**config.mk**
```make
export PLATFORM = asap7
export DESIGN_NAME = hazard_scoreboard_unit_flat
export DESIGN_NICKNAME = d
export VERILOG_FILES = /design/src/rtl/hazard_scoreboard_unit_if.sv /design/src/rtl/hazard_scoreboard_unit.sv /design/src/flat_wrapper.sv
export SDC_FILE = /design/constraint.sdc
export NUM_CORES = 1
export LEC_CHECK = 0
export ABC_AREA = 1
export BUFFER_PORTS_ARGS = -buffer_cell BUFx3_ASAP7_75t_R
export CAP_MARGIN = 25
export CORE_UTILIZATION = 35
export CORNER = WC
export DETAILED_ROUTE_END_ITERATION = 8
export HOLD_SLACK_MARGIN = 6.0
export PLACE_DENSITY_LB_ADDON = 0.12
export SKIP_CTS_REPAIR_TIMING = 1
export SLEW_MARGIN = 20
export SYNTH_ARGS = -nofsm -noshare
export SYNTH_HDL_FRONTEND = slang
export SYNTH_SLANG_ARGS = --single-unit
```
**constraint.sdc**
```tcl
# times in ps, capacitances in fF
create_clock -name clk -period 690 [get_ports clk]
set_input_delay 0 -clock clk [delete_from_list [all_inputs] [get_ports clk]]
set_output_delay 0 -clock clk [all_outputs]
set_load 5 [all_outputs]
```
**src/rtl/hazard_scoreboard_unit_if.sv**
```systemverilog
// rtl/hazard_scoreboard_unit_if.sv - ID-stage hazard scoreboard bus interface
// Purpose : bundles the ID-stage request signals and the stall/control
//           responses exchanged between the decode stage and the hazard
//           scoreboard unit.
// Signals : id_valid, rd_en[1:0], rd_reg1, rd_reg2, wrt_reg, wrt_sel,
//           ser_req, flush          (driven by the decode stage, master)
//           stall, enPC, enIFID, idex_nop, ser_busy, stall_cnt
//                                   (driven by the scoreboard, slave)
interface hazard_scoreboard_unit_if #(
    parameter int REG_W = 3,
    parameter int CNT_W = 16
);
    logic             id_valid;
    logic [1:0]       rd_en;
    logic [REG_W-1:0] rd_reg1;
    logic [REG_W-1:0] rd_reg2;
    logic             wrt_reg;
    logic [REG_W-1:0] wrt_sel;
    logic             ser_req;
    logic             flush;
    logic             stall;
    logic             enPC;
    logic             enIFID;
    logic             idex_nop;
    logic             ser_busy;
    logic [CNT_W-1:0] stall_cnt;

    modport master (
        output id_valid, rd_en, rd_reg1, rd_reg2, wrt_reg, wrt_sel, ser_req, flush,
        input  stall, enPC, enIFID, idex_nop, ser_busy, stall_cnt
    );

    modport slave (
        input  id_valid, rd_en, rd_reg1, rd_reg2, wrt_reg, wrt_sel, ser_req, flush,
        output stall, enPC, enIFID, idex_nop, ser_busy, stall_cnt
    );
endinterface

```
**src/rtl/hazard_scoreboard_unit.sv**
```systemverilog
// rtl/hazard_scoreboard_unit.sv - RAW hazard / serialisation controller for the ID stage
// Purpose : tracks in-flight register writes with one shift mask per
//           architectural register, raises stall on read-after-write
//           hazards, drains the pipe for siic/rti, squashes flushed
//           writes and counts stalled cycles (saturating).
// Ports   : clk  - clock, rising edge
//           rst  - asynchronous active-high reset
//           bus  - hazard_scoreboard_unit_if.slave
//                  in : id_valid, rd_en, rd_reg1, rd_reg2, wrt_reg,
//                       wrt_sel, ser_req, flush
//                  out: stall, enPC, enIFID, idex_nop, ser_busy, stall_cnt
module hazard_scoreboard_unit #(
    parameter int NUM_REGS  = 8,
    parameter int DEPTH     = 3,
    parameter int WB_BYPASS = 1,
    parameter int FLUSH_N   = 1,
    parameter int CNT_W     = 16
) (
    input  logic                     clk,
    input  logic                     rst,
    hazard_scoreboard_unit_if.slave  bus
);
    localparam int REG_W = $clog2(NUM_REGS);

    // With a write-before-read register file, bit 0 (write lands this
    // cycle) is already visible to the reader and is not a hazard.
    localparam logic [DEPTH-1:0] LIVE = (WB_BYPASS != 0) ? ~DEPTH'(1) : {DEPTH{1'b1}};

    // A flush removes the FLUSH_N youngest issue slots, i.e. the writes
    // issued during the last FLUSH_N cycles, which occupy the top bits
    // of each mask before this cycle's shift.
    localparam logic [DEPTH-1:0] KEEP = {DEPTH{1'b1}} >> FLUSH_N;

    typedef enum logic {IDLE, DRAIN} state_t;

    logic [DEPTH-1:0] mask      [NUM_REGS];
    logic [DEPTH-1:0] mask_next [NUM_REGS];
    state_t           state;
    state_t           state_next;
    logic [CNT_W-1:0] cnt;

    logic             sb_empty;
    logic             raw;
    logic             stall_i;
    logic             issue;
    logic [DEPTH-1:0] src1_mask;
    logic [DEPTH-1:0] src2_mask;

    assign src1_mask = mask[bus.rd_reg1];
    assign src2_mask = mask[bus.rd_reg2];

    assign raw = bus.id_valid & ((bus.rd_en[1] & |(src1_mask & LIVE)) |
                                 (bus.rd_en[0] & |(src2_mask & LIVE)));

    always_comb begin
        sb_empty = 1'b1;
        for (int r = 0; r < NUM_REGS; r++) begin
            if (|mask[r]) begin
                sb_empty = 1'b0;
            end
        end
    end

    // Flush overrides everything: the front end is being redirected, so
    // the ID instruction neither stalls nor issues.
    assign stall_i = ~rst & ~bus.flush &
                     (raw |
                      (bus.id_valid & bus.ser_req & ~sb_empty) |
                      ((state == DRAIN) & ~sb_empty));

    assign issue = bus.id_valid & ~stall_i & ~bus.flush;

    always_comb begin
        for (int r = 0; r < NUM_REGS; r++) begin
            mask_next[r] = (bus.flush ? (mask[r] & KEEP) : mask[r]) >> 1;
            if (issue && bus.wrt_reg && (REG_W'(r) == bus.wrt_sel)) begin
                mask_next[r][DEPTH-1] = 1'b1;
            end
        end
    end

    always_ff @(posedge clk or posedge rst) begin
        if (rst) begin
            for (int r = 0; r < NUM_REGS; r++) begin
                mask[r] <= '0;
            end
        end else begin
            for (int r = 0; r < NUM_REGS; r++) begin
                mask[r] <= mask_next[r];
            end
        end
    end

    always_ff @(posedge clk or posedge rst) begin
        if (rst) begin
            state <= IDLE;
        end else begin
            state <= state_next;
        end
    end

    always_comb begin
        state_next = state;
        case (state)
            IDLE: begin
                if (bus.id_valid && bus.ser_req && !(sb_empty && !raw) && !bus.flush) begin
                    state_next = DRAIN;
                end
            end
            DRAIN: begin
                // Leaving on sb_empty lets the waiting instruction issue in
                // the same cycle; leaving on flush abandons the request.
                if (sb_empty || bus.flush) begin
                    state_next = IDLE;
                end
            end
            default: state_next = IDLE;
        endcase
    end

    always_ff @(posedge clk or posedge rst) begin
        if (rst) begin
            cnt <= '0;
        end else if (stall_i && (cnt != {CNT_W{1'b1}})) begin
            cnt <= cnt + 1'b1;
        end
    end

    assign bus.stall     = stall_i;
    assign bus.enPC      = ~stall_i;
    assign bus.enIFID    = ~stall_i;
    assign bus.idex_nop  = stall_i | ~bus.id_valid;
    assign bus.ser_busy  = (state == DRAIN);
    assign bus.stall_cnt = cnt;
endmodule

```
**src/flat_wrapper.sv**
```systemverilog
// flat-port wrapper written by rule: the top's interface ports become plain ports
module hazard_scoreboard_unit_flat 
#(
    parameter int NUM_REGS  = 8,
    parameter int DEPTH     = 3,
    parameter int WB_BYPASS = 1,
    parameter int FLUSH_N   = 1,
    parameter int CNT_W     = 16
)
  (clk, rst, bus_id_valid, bus_rd_en, bus_rd_reg1, bus_rd_reg2, bus_wrt_reg, bus_wrt_sel, bus_ser_req, bus_flush, bus_stall, bus_enPC, bus_enIFID, bus_idex_nop, bus_ser_busy, bus_stall_cnt);
  hazard_scoreboard_unit_if #(.REG_W(3), .CNT_W(CNT_W)) bus_i ();
  input  logic clk;
  input  logic rst;
  input wire logic [$bits(bus_i.id_valid)-1:0] bus_id_valid;
  input wire logic [$bits(bus_i.rd_en)-1:0] bus_rd_en;
  input wire logic [$bits(bus_i.rd_reg1)-1:0] bus_rd_reg1;
  input wire logic [$bits(bus_i.rd_reg2)-1:0] bus_rd_reg2;
  input wire logic [$bits(bus_i.wrt_reg)-1:0] bus_wrt_reg;
  input wire logic [$bits(bus_i.wrt_sel)-1:0] bus_wrt_sel;
  input wire logic [$bits(bus_i.ser_req)-1:0] bus_ser_req;
  input wire logic [$bits(bus_i.flush)-1:0] bus_flush;
  output wire logic [$bits(bus_i.stall)-1:0] bus_stall;
  output wire logic [$bits(bus_i.enPC)-1:0] bus_enPC;
  output wire logic [$bits(bus_i.enIFID)-1:0] bus_enIFID;
  output wire logic [$bits(bus_i.idex_nop)-1:0] bus_idex_nop;
  output wire logic [$bits(bus_i.ser_busy)-1:0] bus_ser_busy;
  output wire logic [$bits(bus_i.stall_cnt)-1:0] bus_stall_cnt;
  assign bus_i.id_valid = bus_id_valid;
  assign bus_i.rd_en = bus_rd_en;
  assign bus_i.rd_reg1 = bus_rd_reg1;
  assign bus_i.rd_reg2 = bus_rd_reg2;
  assign bus_i.wrt_reg = bus_wrt_reg;
  assign bus_i.wrt_sel = bus_wrt_sel;
  assign bus_i.ser_req = bus_ser_req;
  assign bus_i.flush = bus_flush;
  assign bus_stall = bus_i.stall;
  assign bus_enPC = bus_i.enPC;
  assign bus_enIFID = bus_i.enIFID;
  assign bus_idex_nop = bus_i.idex_nop;
  assign bus_ser_busy = bus_i.ser_busy;
  assign bus_stall_cnt = bus_i.stall_cnt;
  hazard_scoreboard_unit #(.NUM_REGS(NUM_REGS), .DEPTH(DEPTH), .WB_BYPASS(WB_BYPASS), .FLUSH_N(FLUSH_N), .CNT_W(CNT_W)) u_core (.clk(clk), .rst(rst), .bus(bus_i));
endmodule
```
# Yosys cells after proc, flatten, opt, wreduce, memory -nomap -nowiden
# Index checks and enable logic that the tools add are counted.
[totals]
reg_bits = 41
inputBits = 17
out_inout_bits = 21
word_cells = 105
[op_classes]
n_addsub = 1
order_cmp = 2
n_eq_ne = 8
muxes = 33
bitwise_logic = 22
reduce_logical = 29
[ops]
columns = ["op", "n"]
rows = [
  ["3-bit 2-to-1 mux", 12],
  ["3-bit OR reduction", 8],
  ["3-bit binary-select mux with 3-bit select", 2],
  ["1-bit 2-to-1 mux", 18],
  ["16-bit by 1-bit adder with 16-bit output, second input constant", 1],
  ["16-bit inequality test, second input constant", 1],
  ["1-bit logical AND", 14],
  ["3-bit equality test, first input constant", 4],
  ["1-bit AND", 10],
  ["4-bit greater-or-equal comparator, second input constant", 2],
  ["3-bit inverter with 4-bit output", 2],
  ["2-bit by 3-bit equality test with 1-bit output, first input constant", 2],
  ["1-bit inverter", 6],
  ["1-bit OR", 4],
  ["2-bit OR reduction", 2],
  ["1-bit by 3-bit equality test with 1-bit output, first input constant", 1],
  ["1-bit logical NOT", 3],
  ["3-bit logical NOT", 1],
  ["1-bit one-hot mux with 2 select lines", 1],
  ["1-bit logical OR", 1],
]

# Depth between registers and ports, before layout
# Gate-level depths: netlist of run 1.
[logic_depth]
depth_word = 20
ltp_mapped = 13
depth_no_buf = 11

# Least setup slack after synthesis of run 1
# OpenSTA, ideal clock, no wires.
[synth_path]
path_kind = "register to register"
startpoint = "reg u_core.cnt[0] (netlist: u_core.bus.stall_cnt[0])"
endpoint = "reg u_core.cnt[13] (netlist: u_core.bus.stall_cnt[13])"
setup_time_ps = 36.5
arrival_time_ps = 464.3
t_required_ps = 653.5
setup_slack_ps = 189.2
path_stages_with_launch = 12
n_path_buf = 1
period_less_slack_ps = 500.8
path_cell_list = "DFFASRHQNx1 -> NOR2x2 -> NAND2x2 -> NOR3x2 -> NAND3x2 -> NOR2x2 -> NAND2x2 -> NOR2x2 -> INVx6 -> BUFx12f -> NAND3x1 -> NAND2x2"
[synth_between]
elab_chain_cells = 2
elab_cells_between_ends = 3
classes_between = "add/sub: 1; eq/ne: 1; reduce/logical: 1"
[synth_rtl]
columns = ["item", "line", "rtl"]
rows = [
  ["start, declared", "hazard_scoreboard_unit.sv:40", "logic [CNT_W-1:0] cnt;"],
  ["start signal, assigned", "hazard_scoreboard_unit.sv:125", "cnt <= cnt + 1'b1;"],
  ["parallel branches: the longest is 2 deep, another holds 16-bit by 1-bit adder with 16-bit output", "-", ""],
]
# Several ways; the timed one is not identified.
# A chain may end at the register's enable or synchronous reset.

# Worst setup path after layout of run 1
[layout_path]
startpoint = "reg u_core.cnt[0] (netlist: u_core.bus.stall_cnt[0])"
endpoint = "reg u_core.cnt[4] (netlist: u_core.bus.stall_cnt[4])"
# The elaborated chain is that of the path after synthesis.

==> results of run 1 <==
worst register-to-register path, delay by kind of cell, from the launching register on:
family	cells	stage delay (ps)
buffers and inverters	1	64
and+or+nand+nor	9	353
DFF	1	120
sequential cells by signal, indices dropped and copies added (netlist names):
register / flops
u_core.bus.ser_busy: 1
u_core.bus.stall_cnt: 16
u_core.mask: 24
Yosys cell counts:
library cell | instances | area share, %
BUFx6f | 2 | 0.73
NAND3x1 | 17 | 6.8
AND4x1 | 4 | 1.0
BUFx3 | 3 | 0.66
NOR3x1 | 8 | 3.2
BUFx2 | 2 | 0.37
OAI21x1 | 36 | 11
TIEHIx1 | 1 | 0.11
INVx3 | 2 | 0.37
NAND3x2 | 1 | 0.73
BUFx12f | 2 | 1.3
INVx6 | 1 | 0.29
XOR2x2 | 10 | 4.0
NOR3x2 | 1 | 0.73
AND2x2 | 6 | 1.3
AO21x1 | 2 | 0.44
AOI21x1 | 19 | 5.6
OR4x1 | 1 | 0.26
AND3x1 | 2 | 0.44
NOR2x1 | 24 | 5.3
INVx2 | 8 | 1.2
OR3x1 | 8 | 1.8
NAND2x1 | 18 | 3.9
OAI22x1 | 1 | 0.37
DFFASRHQNx1 | 41 | 39
NAND2x2 | 12 | 4.4
INVx1 | 38 | 4.2
NOR2x2 | 3 | 1.1
per-layer routing:
layer,vias up,track usage [%]
M1,1020,-
M3,72,10.4
M2,1396,13.5
M7,-,0
M4,25,1.82
M5,0,1.88
M6,0,0
per-stage QoR:
step	utilization, %	cells	setup WS, ps
after floorplan	-	313	189
after global placement	41.3	422	133
after detailed placement	41.5	424	122
after CTS	42.2	432	122
after global routing	43.4	451	101
final	43.4	451	128
placed cells by master, fill, tap and decap left out, drive strengths merged:
| master | n |
|---|---|
| AND2 | 6 |
| AND3 | 2 |
| AND4 | 4 |
| AO21 | 2 |
| AOI21 | 19 |
| BUF | 68 |
| DFFASRHQN | 41 |
| INV | 50 |
| NAND2 | 30 |
| NAND3 | 18 |
| NOR2 | 27 |
| NOR3 | 9 |
| OAI21 | 36 |
| OAI22 | 1 |
| OR3 | 8 |
| OR4 | 1 |
| TIEHI | 41 |
| XOR2 | 10 |
cell families (layout without fill, tap and decap cells):
group / Yosys count / in the layout
AOI/OAI and AO/OA: 58 / 58
xor gates and xnor gates: 10 / 10
buffers and inverters: 58 / 118
DFF: 41 / 41
other: 1 / 41
and+or+nand+nor: 105 / 105
worst paths after layout:
kind / endpoint / slack, ps
min: u_core.bus.stall_cnt[15] / 6
max reg2reg: u_core.bus.stall_cnt[4] / 128
max in group asynchronous: u_core.mask[16] / 613
min in group asynchronous: u_core.bus.stall_cnt[13] / 19
min reg2reg: u_core.mask[0] / 79
max: u_core.bus.stall_cnt[4] / 128
area by class of cell:
type	count	area, µm²	share of cell area (%)
Tie cell	41	1.79	3.68
Clock buffer	7	0.758	1.56
Multi-Input combinational cell	173	20.7	42.5
Sequential cell	41	15.5	31.9
Inverter	49	2.41	4.94
Timing Repair Buffer	61	5.12	10.5
Clock inverter	1	0.0729	0.150
Tap cell	78	2.27	4.67
power by group through the flow:
stage / clock (mW) / sequential [mW] / combinational [mW]
after floorplan: 0 / 0.0395 / 0.0254
final: 0.0335 / 0.0388 / 0.0342
after CTS: 0.0348 / 0.0388 / 0.0334
after global placement: 0 / 0.0398 / 0.0333
after global routing: 0.0362 / 0.0389 / 0.0362
after detailed placement: 0 / 0.0398 / 0.0333
==> results.yml, run 1 <==
global_route:
  grt_first_pass_wirelength_um: 1150
  grt_pass1_vias: 2380
  grt-ovfl-total: 0
  grt_max_degree: 25
  track_usage_pct: 5.61
outcome:
  outcome: "complete, no violations"
floorplanning:
  row_count: 39
  core_um2: 112
  initial_core_util_pct: 35.6
  dieArea_um2: 161
  die_x_um: 12.7
  io_pins: 38
  chipHeight_um: 12.7
clocking:
  clk_latency_ps: 83
  htree_num_levels: 2
  clockBufferDepth: 2
  path_clk_slew_ps: 33
  root_buffer: "BUFx4"
  cts_sinks: 41
  cts_made_buffers: 5
  cts_tree: "done"
sta:
  fin_setup_tns_ps: 0
  skew_ps: 7.39
  fmax_ghz: 1.78
  whs_ps: 5.60
  tightest_slew_ps: 178
  setup_violations: 0
  finalHoldViolCount: 0
  min_period_over_period_pct: 81.5
  rsz0062_at_grt: "false"
  relSlewSlack_pct: 44.4
  post-route-min-period_ps: 562
  report.final.slew_viol_count: 0
yosys:
  ys_seq_area_share_pct: 38.9
  synthAdderAreaFrac_pct: 0
  ys_types: 28
  synth_warnings: 1
  synth_comb_area_leader: "simple AND/OR/NAND/NOR gates"
  synthSimpleGateAreaFrac_pct: 31.0
  netlist_area_um2: 39.9
  synth_xor_area_share_pct: 4.02
  postSynthAreaPerCell_um2: 0.146
  syn_inst: 273
  synth_compound_area_share_pct: 16.9
  ys_ff_latch: 41
worst_setup_path:
  crit_path_end_kind: "flop"
  reg2reg_from: "u_core.bus.stall_cnt[0]"
  startpoint_type: "flop"
  path_buf_inv: 1
  critPathKind: "reg2reg"
  path_cells: "NOR2x2, NAND2x2, NOR3x2, NAND3x2, NOR2x2, NAND2x2, NOR2x2, INVx6, NAND3x1, NAND2x2"
  max_stage_delay_ps: 120
  crit_start: "u_core.bus.stall_cnt[0]"
  crit_required_ps: 745
  crit_family: "simple AND/OR/NAND/NOR gates"
  r2r_cells: 10
  path_max_fanout: 16
  critical_path.slowest_cell: "DFFASRHQNx1"
  path_depth: 10
  critPathArrivalTime_ps: 617
finish:
  num_antenna_cells: 0
  final_area_um2: 48.7
  layout-drive-gt1-share_pct: 30.6
  layout.nets: 389
  area_delta_synth_final_pct: 22.0
  nFillCells: 604
power_and_ir_drop:
  p_switching_mw: 0.0414
  vdd_drop_max_mv: 0.870
  p_clk_share_pct: 31.4
  power_density_nw_per_um2: 2190
  p_leak_nw: 511
  sw_frac_of_total_pct: 38.9
  p_comb_share_pct: 32.1
  seqPwrFrac_pct: 36.4
  p_total_mw: 0.106
  p_int_mw: 0.0646
routing:
  routed-wl-m4_um: 31
  wl_m3_um: 344
  routed_via_density: 5.57
  drc_errors: 0
  routed_wl_um: 708
  top_layer_used: "M5"
  wl_m2_um: 307
  ant_nets: 0
  routed-via-count: 2513
  wl_per_cell_um: 1.57
  drt_iter0_markers: 40
  dr.pass1.iters: 3
placed_design:
  dp_hpwl_um: 555
  numPortBuffers: 37
  postPlaceCellArea_um2: 46.5
  gp_congestion: 0.530
worst_hold_path:
  worstHoldPathType: "in2reg"
  hp-start: "bus_rd_en[0]"
  holdPathStages: 5
job:
  cap_violations: 0
(Power assumes the default switching activity.)
==> inputs of run 2 (changes only) <==
ABC_AREA = 0   (was 1)
clock period = 560 ps   (was 690 ps; I/O delays follow)
==> results.yml, run 2 <==
global_route:
  grt_pass1_vias: 1876
  track_usage_pct: 5.25
  grt-ovfl-total: 0
  grt_first_pass_wirelength_um: 833
  grt_max_degree: 25
worst_setup_path:
  path_cells: "OR5x2, OR5x1, OR3x1, OA211x2, OAI21x1, OR5x2, XNOR2x2"
  cp_common_cell: "OR5x2"
  regToRegEndpoint: "u_core.bus.stall_cnt[4]"
  r2r_setup_slack_ps: 13
  crit_path_end_kind: "flop"
  critPathArrivalTime_ps: 600
  max_stage_delay_ps: 103
  critPathKind: "reg2reg"
  r2r_cells: 7
  path_max_fanout: 14
  crit_required_ps: 613
  critical_path.slowest_cell: "DFFASRHQNx1"
  startpoint_type: "flop"
  reg2reg_from: "u_core.bus.stall_cnt[0]"
power_and_ir_drop:
  p_int_mw: 0.0730
  p_clk_share_pct: 27.0
  p_switching_mw: 0.0453
  p_total_mw: 0.119
  p_leak_nw: 411
  power_density_nw_per_um2: 3030
  p_comb_share_pct: 32.5
  seqPwrFrac_pct: 40.6
  sw_frac_of_total_pct: 38.2
  vdd_drop_max_mv: 0.773
placed_design:
  place_ws_ps: 8.38
  post-place-cells: 338
  numPortBuffers: 37
  postPlaceCellArea_um2: 36.5
  gp_congestion: 0.566
  dp_hpwl_um: 417
finish:
  num_antenna_cells: 0
  largest_register: "u_core.mask"
  nFillCells: 477
  finish.utilization_pct: 48.5
  fin_cells: 374
  layout.nets: 324
  layout-drive-gt1-share_pct: 39.0
  largest_register_ffs: 24
  final_common_cell: "BUFx2"
  area_delta_synth_final_pct: 34.1
  mostFrequentLayoutCells: "46 x BUFx2, 41 x DFFASRHQNx1, 41 x TIEHIx1"
  final_area_um2: 39.2
routing:
  wl_m2_um: 206
  drt_iter0_markers: 34
  dr.pass1.iters: 3
  routed_wl_um: 532
  routed_via_density: 5.48
  drc_errors: 0
  wl_per_cell_um: 1.42
  routed-wl-m4_um: 40
  wl_m3_um: 268
  ant_nets: 0
  routed-via-count: 2050
yosys:
  synth_top_cell_by_area: "DFFASRHQNx1"
  synth.top_cells.by_area: "DFFASRHQNx1 53%, INVx1 5.7%, AND4x1 3.5%"
  ys_seq_area_share_pct: 53.1
  synth_flop_cell: "DFFASRHQNx1"
  synth_common_cells: "41 x DFFASRHQNx1, 38 x INVx1, 10 x AND4x1"
  async_flop_share_pct: 100
  postSynthAreaPerCell_um2: 0.156
  yosysMostFrequentCell: "DFFASRHQNx1"
  ys_ff_latch: 41
  netlist_area_um2: 29.3
  synth.top_cell.area_share_pct: 53.1
  synth_warnings: 1
  syn_inst: 188
  ys_types: 28
sta:
  skew_ps: 7.86
  setup_slack_ps: 12.8
  setup_violations: 0
  tightest_slew_ps: 159
  min_period_over_period_pct: 97.7
  fmax_ghz: 1.83
  fin_setup_tns_ps: 0
  report.final.slew_viol_count: 0
  finalHoldViolCount: 0
  rsz0062_at_grt: "true"
  post-route-min-period_ps: 547
  whs_ps: 12.6
  relSlewSlack_pct: 50.4
job:
  cap_violations: 0
floorplanning:
  chipHeight_um: 11.1
  row_count: 33
  core_um2: 80.8
  io_pins: 38
  die_x_um: 11.1
  initial_core_util_pct: 36.2
  dieArea_um2: 124
worst_hold_path:
  holdPathStages: 4
  hp-start: "bus_ser_req"
  whs_endpoint: "u_core.bus.ser_busy"
  worstHoldPathType: "in2reg"
clocking:
  cts_sinks: 41
  path_clk_slew_ps: 57
  htree_num_levels: 2
  clockBufferDepth: 2
  cts_tree: "done"
  cts_made_buffers: 5
  root_buffer: "BUFx2"
  clk_latency_ps: 79
outcome:
  outcome: "complete, no violations"
==> run 2: per-layer routing <==
metal  global-route usage [%]  share of wire, %  vias up
M1                          -                 -      821
M2                       11.3                39     1117
M3                       10.4                50       90
M6                          0                 0        0
M4                       2.09               7.5       22
M7                          0                 0        -
M5                       1.90               3.2        0
==> run 2: worst max-delay path by stage <==
stage	slack, ps	end	startpoint
global route	-2	bus_idex_nop	u_core.mask[2]
finish	13	u_core.bus.stall_cnt[4]	u_core.bus.stall_cnt[0]
floorplan	6	u_core.bus.stall_cnt[8]	u_core.bus.stall_cnt[1]
detailed placement	8	u_core.bus.stall_cnt[10]	u_core.bus.stall_cnt[3]
global placement	18	u_core.bus.stall_cnt[10]	u_core.bus.stall_cnt[3]
CTS	-58	bus_idex_nop	u_core.mask[1]
==> run 2: area by class of cell <==
cell class | instances | area (µm²) | area share [%]
Clock buffer | 6 | 0.437 | 1.11
Clock inverter | 2 | 0.175 | 0.446
Inverter | 38 | 1.68 | 4.27
Multi-Input combinational cell | 103 | 11.5 | 29.4
Sequential cell | 41 | 15.5 | 39.6
Tap cell | 66 | 1.92 | 4.91
Tie cell | 41 | 1.79 | 4.57
Timing Repair Buffer | 77 | 6.15 | 15.7
==> run 2: worst max-delay path: cells and delay by family, from the launching register on <==
kind,cells,cell delay (ps)
compound gates,2,98
flops,1,103
xor+xnor,1,33
simple gates,4,286
==> run 2: power groups by stage <==
stage,sequential [mW],clock [mW],combinational [mW]
detailed placement,0.0497,0,0.0359
CTS,0.0482,0.0334,0.0360
global route,0.0484,0.0352,0.0403
floorplan,0.0516,0,0.0215
global placement,0.0496,0,0.0362
finish,0.0482,0.0320,0.0385
==> run 2: cells by family (layout without fill, tap and decap cells) <==
group / count (synthesis) / in the layout / synth area share (%)
AND/OR/NAND/NOR: 71 / 71 / 24.1
XOR/XNOR: 10 / 10 / 5.73
AO/OA/AOI/OAI: 22 / 22 / 9.37
buffers and inverters: 43 / 123 / 7.57
other: 1 / 41 / 0.149
flip-flops: 41 / 41 / 53.1
==> inputs of run 3 (changes only) <==
BUFFER_PORTS_ARGS = unset   (was -buffer_cell BUFx3_ASAP7_75t_R)
DONT_BUFFER_PORTS = 1   (was unset)
==> results.yml, run 3 (synthesized netlist as in run 2, its figures left out) <==
power_and_ir_drop:
  power_density_nw_per_um2: 2950
  p_leak_nw: 427
  vdd_drop_max_mv: 0.758
  p_total_mw: 0.117
sta:
  min_period_over_period_pct: 101
  relSlewSlack_pct: 35.7
  fin_setup_tns_ps: -14.8
  tightest_slew_ps: 206
  setup_slack_ps: -5.51
  setup_violations: 3
  finalHoldViolCount: 0
  rsz0062_at_grt: "true"
  skew_ps: 8.30
  report.final.slew_viol_count: 0
  fmax_ghz: 1.77
  post-route-min-period_ps: 566
clocking:
  cts_made_buffers: 5
  path_clk_slew_ps: 60
  root_buffer: "BUFx2"
  clockBufferDepth: 2
  cts_sinks: 41
  cts_tree: "done"
  htree_num_levels: 2
  clk_latency_ps: 81
worst_setup_path:
  critical_path.slowest_cell: "DFFASRHQNx1"
  path_cells: "NAND3x1, OA211x2, OA211x2, OR4x2, AO21x2, NAND2x2, BUFx6f, NAND2x2, BUFx6f"
  reg2reg_from: "u_core.bus.stall_cnt[3]"
  r2r_setup_slack_ps: 8
  crit_path_end_kind: "primary output"
  startpoint_type: "flop"
  crit_required_ps: 560
  critPathArrivalTime_ps: 566
  regToRegEndpoint: "u_core.bus.stall_cnt[4]"
  r2r_cells: 7
  critPathKind: "reg2out"
  max_stage_delay_ps: 118
  path_max_fanout: 3
floorplanning:
  row_count: 33
  dieArea_um2: 124
  chipHeight_um: 11.1
  core_um2: 80.8
  initial_core_util_pct: 36.2
  io_pins: 38
  die_x_um: 11.1
finish:
  layout.nets: 329
  largest_register_ffs: 24
  largest_register: "u_core.mask"
  num_antenna_cells: 0
  fin_cells: 379
  final_common_cell: "BUFx2"
  nFillCells: 453
  layout-drive-gt1-share_pct: 40.6
  mostFrequentLayoutCells: "82 x BUFx2, 41 x DFFASRHQNx1, 41 x TIEHIx1"
  area_delta_synth_final_pct: 35.0
worst_hold_path:
  whs_endpoint: "u_core.mask[2]"
  worstHoldPathType: "in2reg"
  holdPathStages: 5
  hp-start: "bus_flush"
placed_design:
  place_ws_ps: 5.34
  gp_congestion: 0.534
  post-place-cells: 306
  numPortBuffers: 0
  dp_hpwl_um: 402
routing:
  ant_nets: 0
  drc_errors: 0
  routed_via_density: 5.64
  dr.pass1.iters: 2
  wl_per_cell_um: 1.52
  drt_iter0_markers: 44
  routed-via-count: 2137
  routed_wl_um: 575
global_route:
  track_usage_pct: 5.30
  grt_first_pass_wirelength_um: 828
  grt_pass1_vias: 1735
  grt-ovfl-total: 0
  grt_max_degree: 32
job:
  cap_violations: 0
outcome:
  outcome: "complete, but fails checks"
  failed_checks: "setup timing"
run 3: cell types whose count changed in the layout (fill, tap and decap cells not counted), sizes merged:
cell and change:
BUF +5
run 3: area by class of cell:
class | instances | area, µm² | area share [%]
Clock inverter | 2 | 0.160 | 0.406
Multi-Input combinational cell | 103 | 11.6 | 29.3
Sequential cell | 41 | 15.5 | 39.4
Timing Repair Buffer | 82 | 6.25 | 15.8
Tie cell | 41 | 1.79 | 4.54
Inverter | 38 | 1.69 | 4.28
Tap cell | 66 | 1.92 | 4.87
Clock buffer | 6 | 0.539 | 1.37
run 3: how the worst max path moves through the flow:
stage,start,to,slack (ps),cells after the start
after floorplan,u_core.bus.stall_cnt[1],u_core.bus.stall_cnt[8],6,8
after global placement,u_core.mask[1],bus_stall,16,9
after detailed placement,u_core.bus.stall_cnt[3],u_core.bus.stall_cnt[4],5,7
after CTS,u_core.mask[1],bus_stall,-88,9
after global routing,u_core.mask[1],bus_idex_nop,-26,9
final,u_core.mask[1],bus_idex_nop,-6,9
run 3: per-layer routing:
| metal | share of wire [%] | global-route usage [%] | up-vias | wire, µm |
|---|---|---|---|---|
| M7 | 0 | 0 | - | 0 |
| M5 | 4.2 | 1.97 | 0 | 24 |
| M1 | - | - | 830 | - |
| M6 | 0 | 0 | 0 | 0 |
| M2 | 39 | 11.9 | 1189 | 226 |
| M3 | 50 | 9.97 | 95 | 285 |
| M4 | 6.8 | 2.25 | 23 | 39 |
run 3: through the flow:
stage                     hold slack [ps]  area [µm²]  utilization, %
final                                15.2        39.5            48.9
after global routing                 8.51        39.5            48.9
after CTS                            -110        34.4            42.5
after detailed placement            -7.28        33.7            41.6
after global placement              -7.54        33.7            41.6
after floorplan                      10.3        31.0               -
run 3: power breakdown:
group	internal (mW)	switching (mW)	total [mW]	leakage (nW)
clock	0.0133	0.0222	0.0355	10.5
combinational	0.0124	0.0203	0.0330	335
sequential	0.0464	0.00170	0.0481	81.3
total	0.0720	0.0442	0.117	427
run 3: critical path: cells and delay by family, from the launching register on:
kind            cells  cell delay [ps]
buf+inv             2               64
simple gates        4              140
flops               1              118
compound gates      3              161
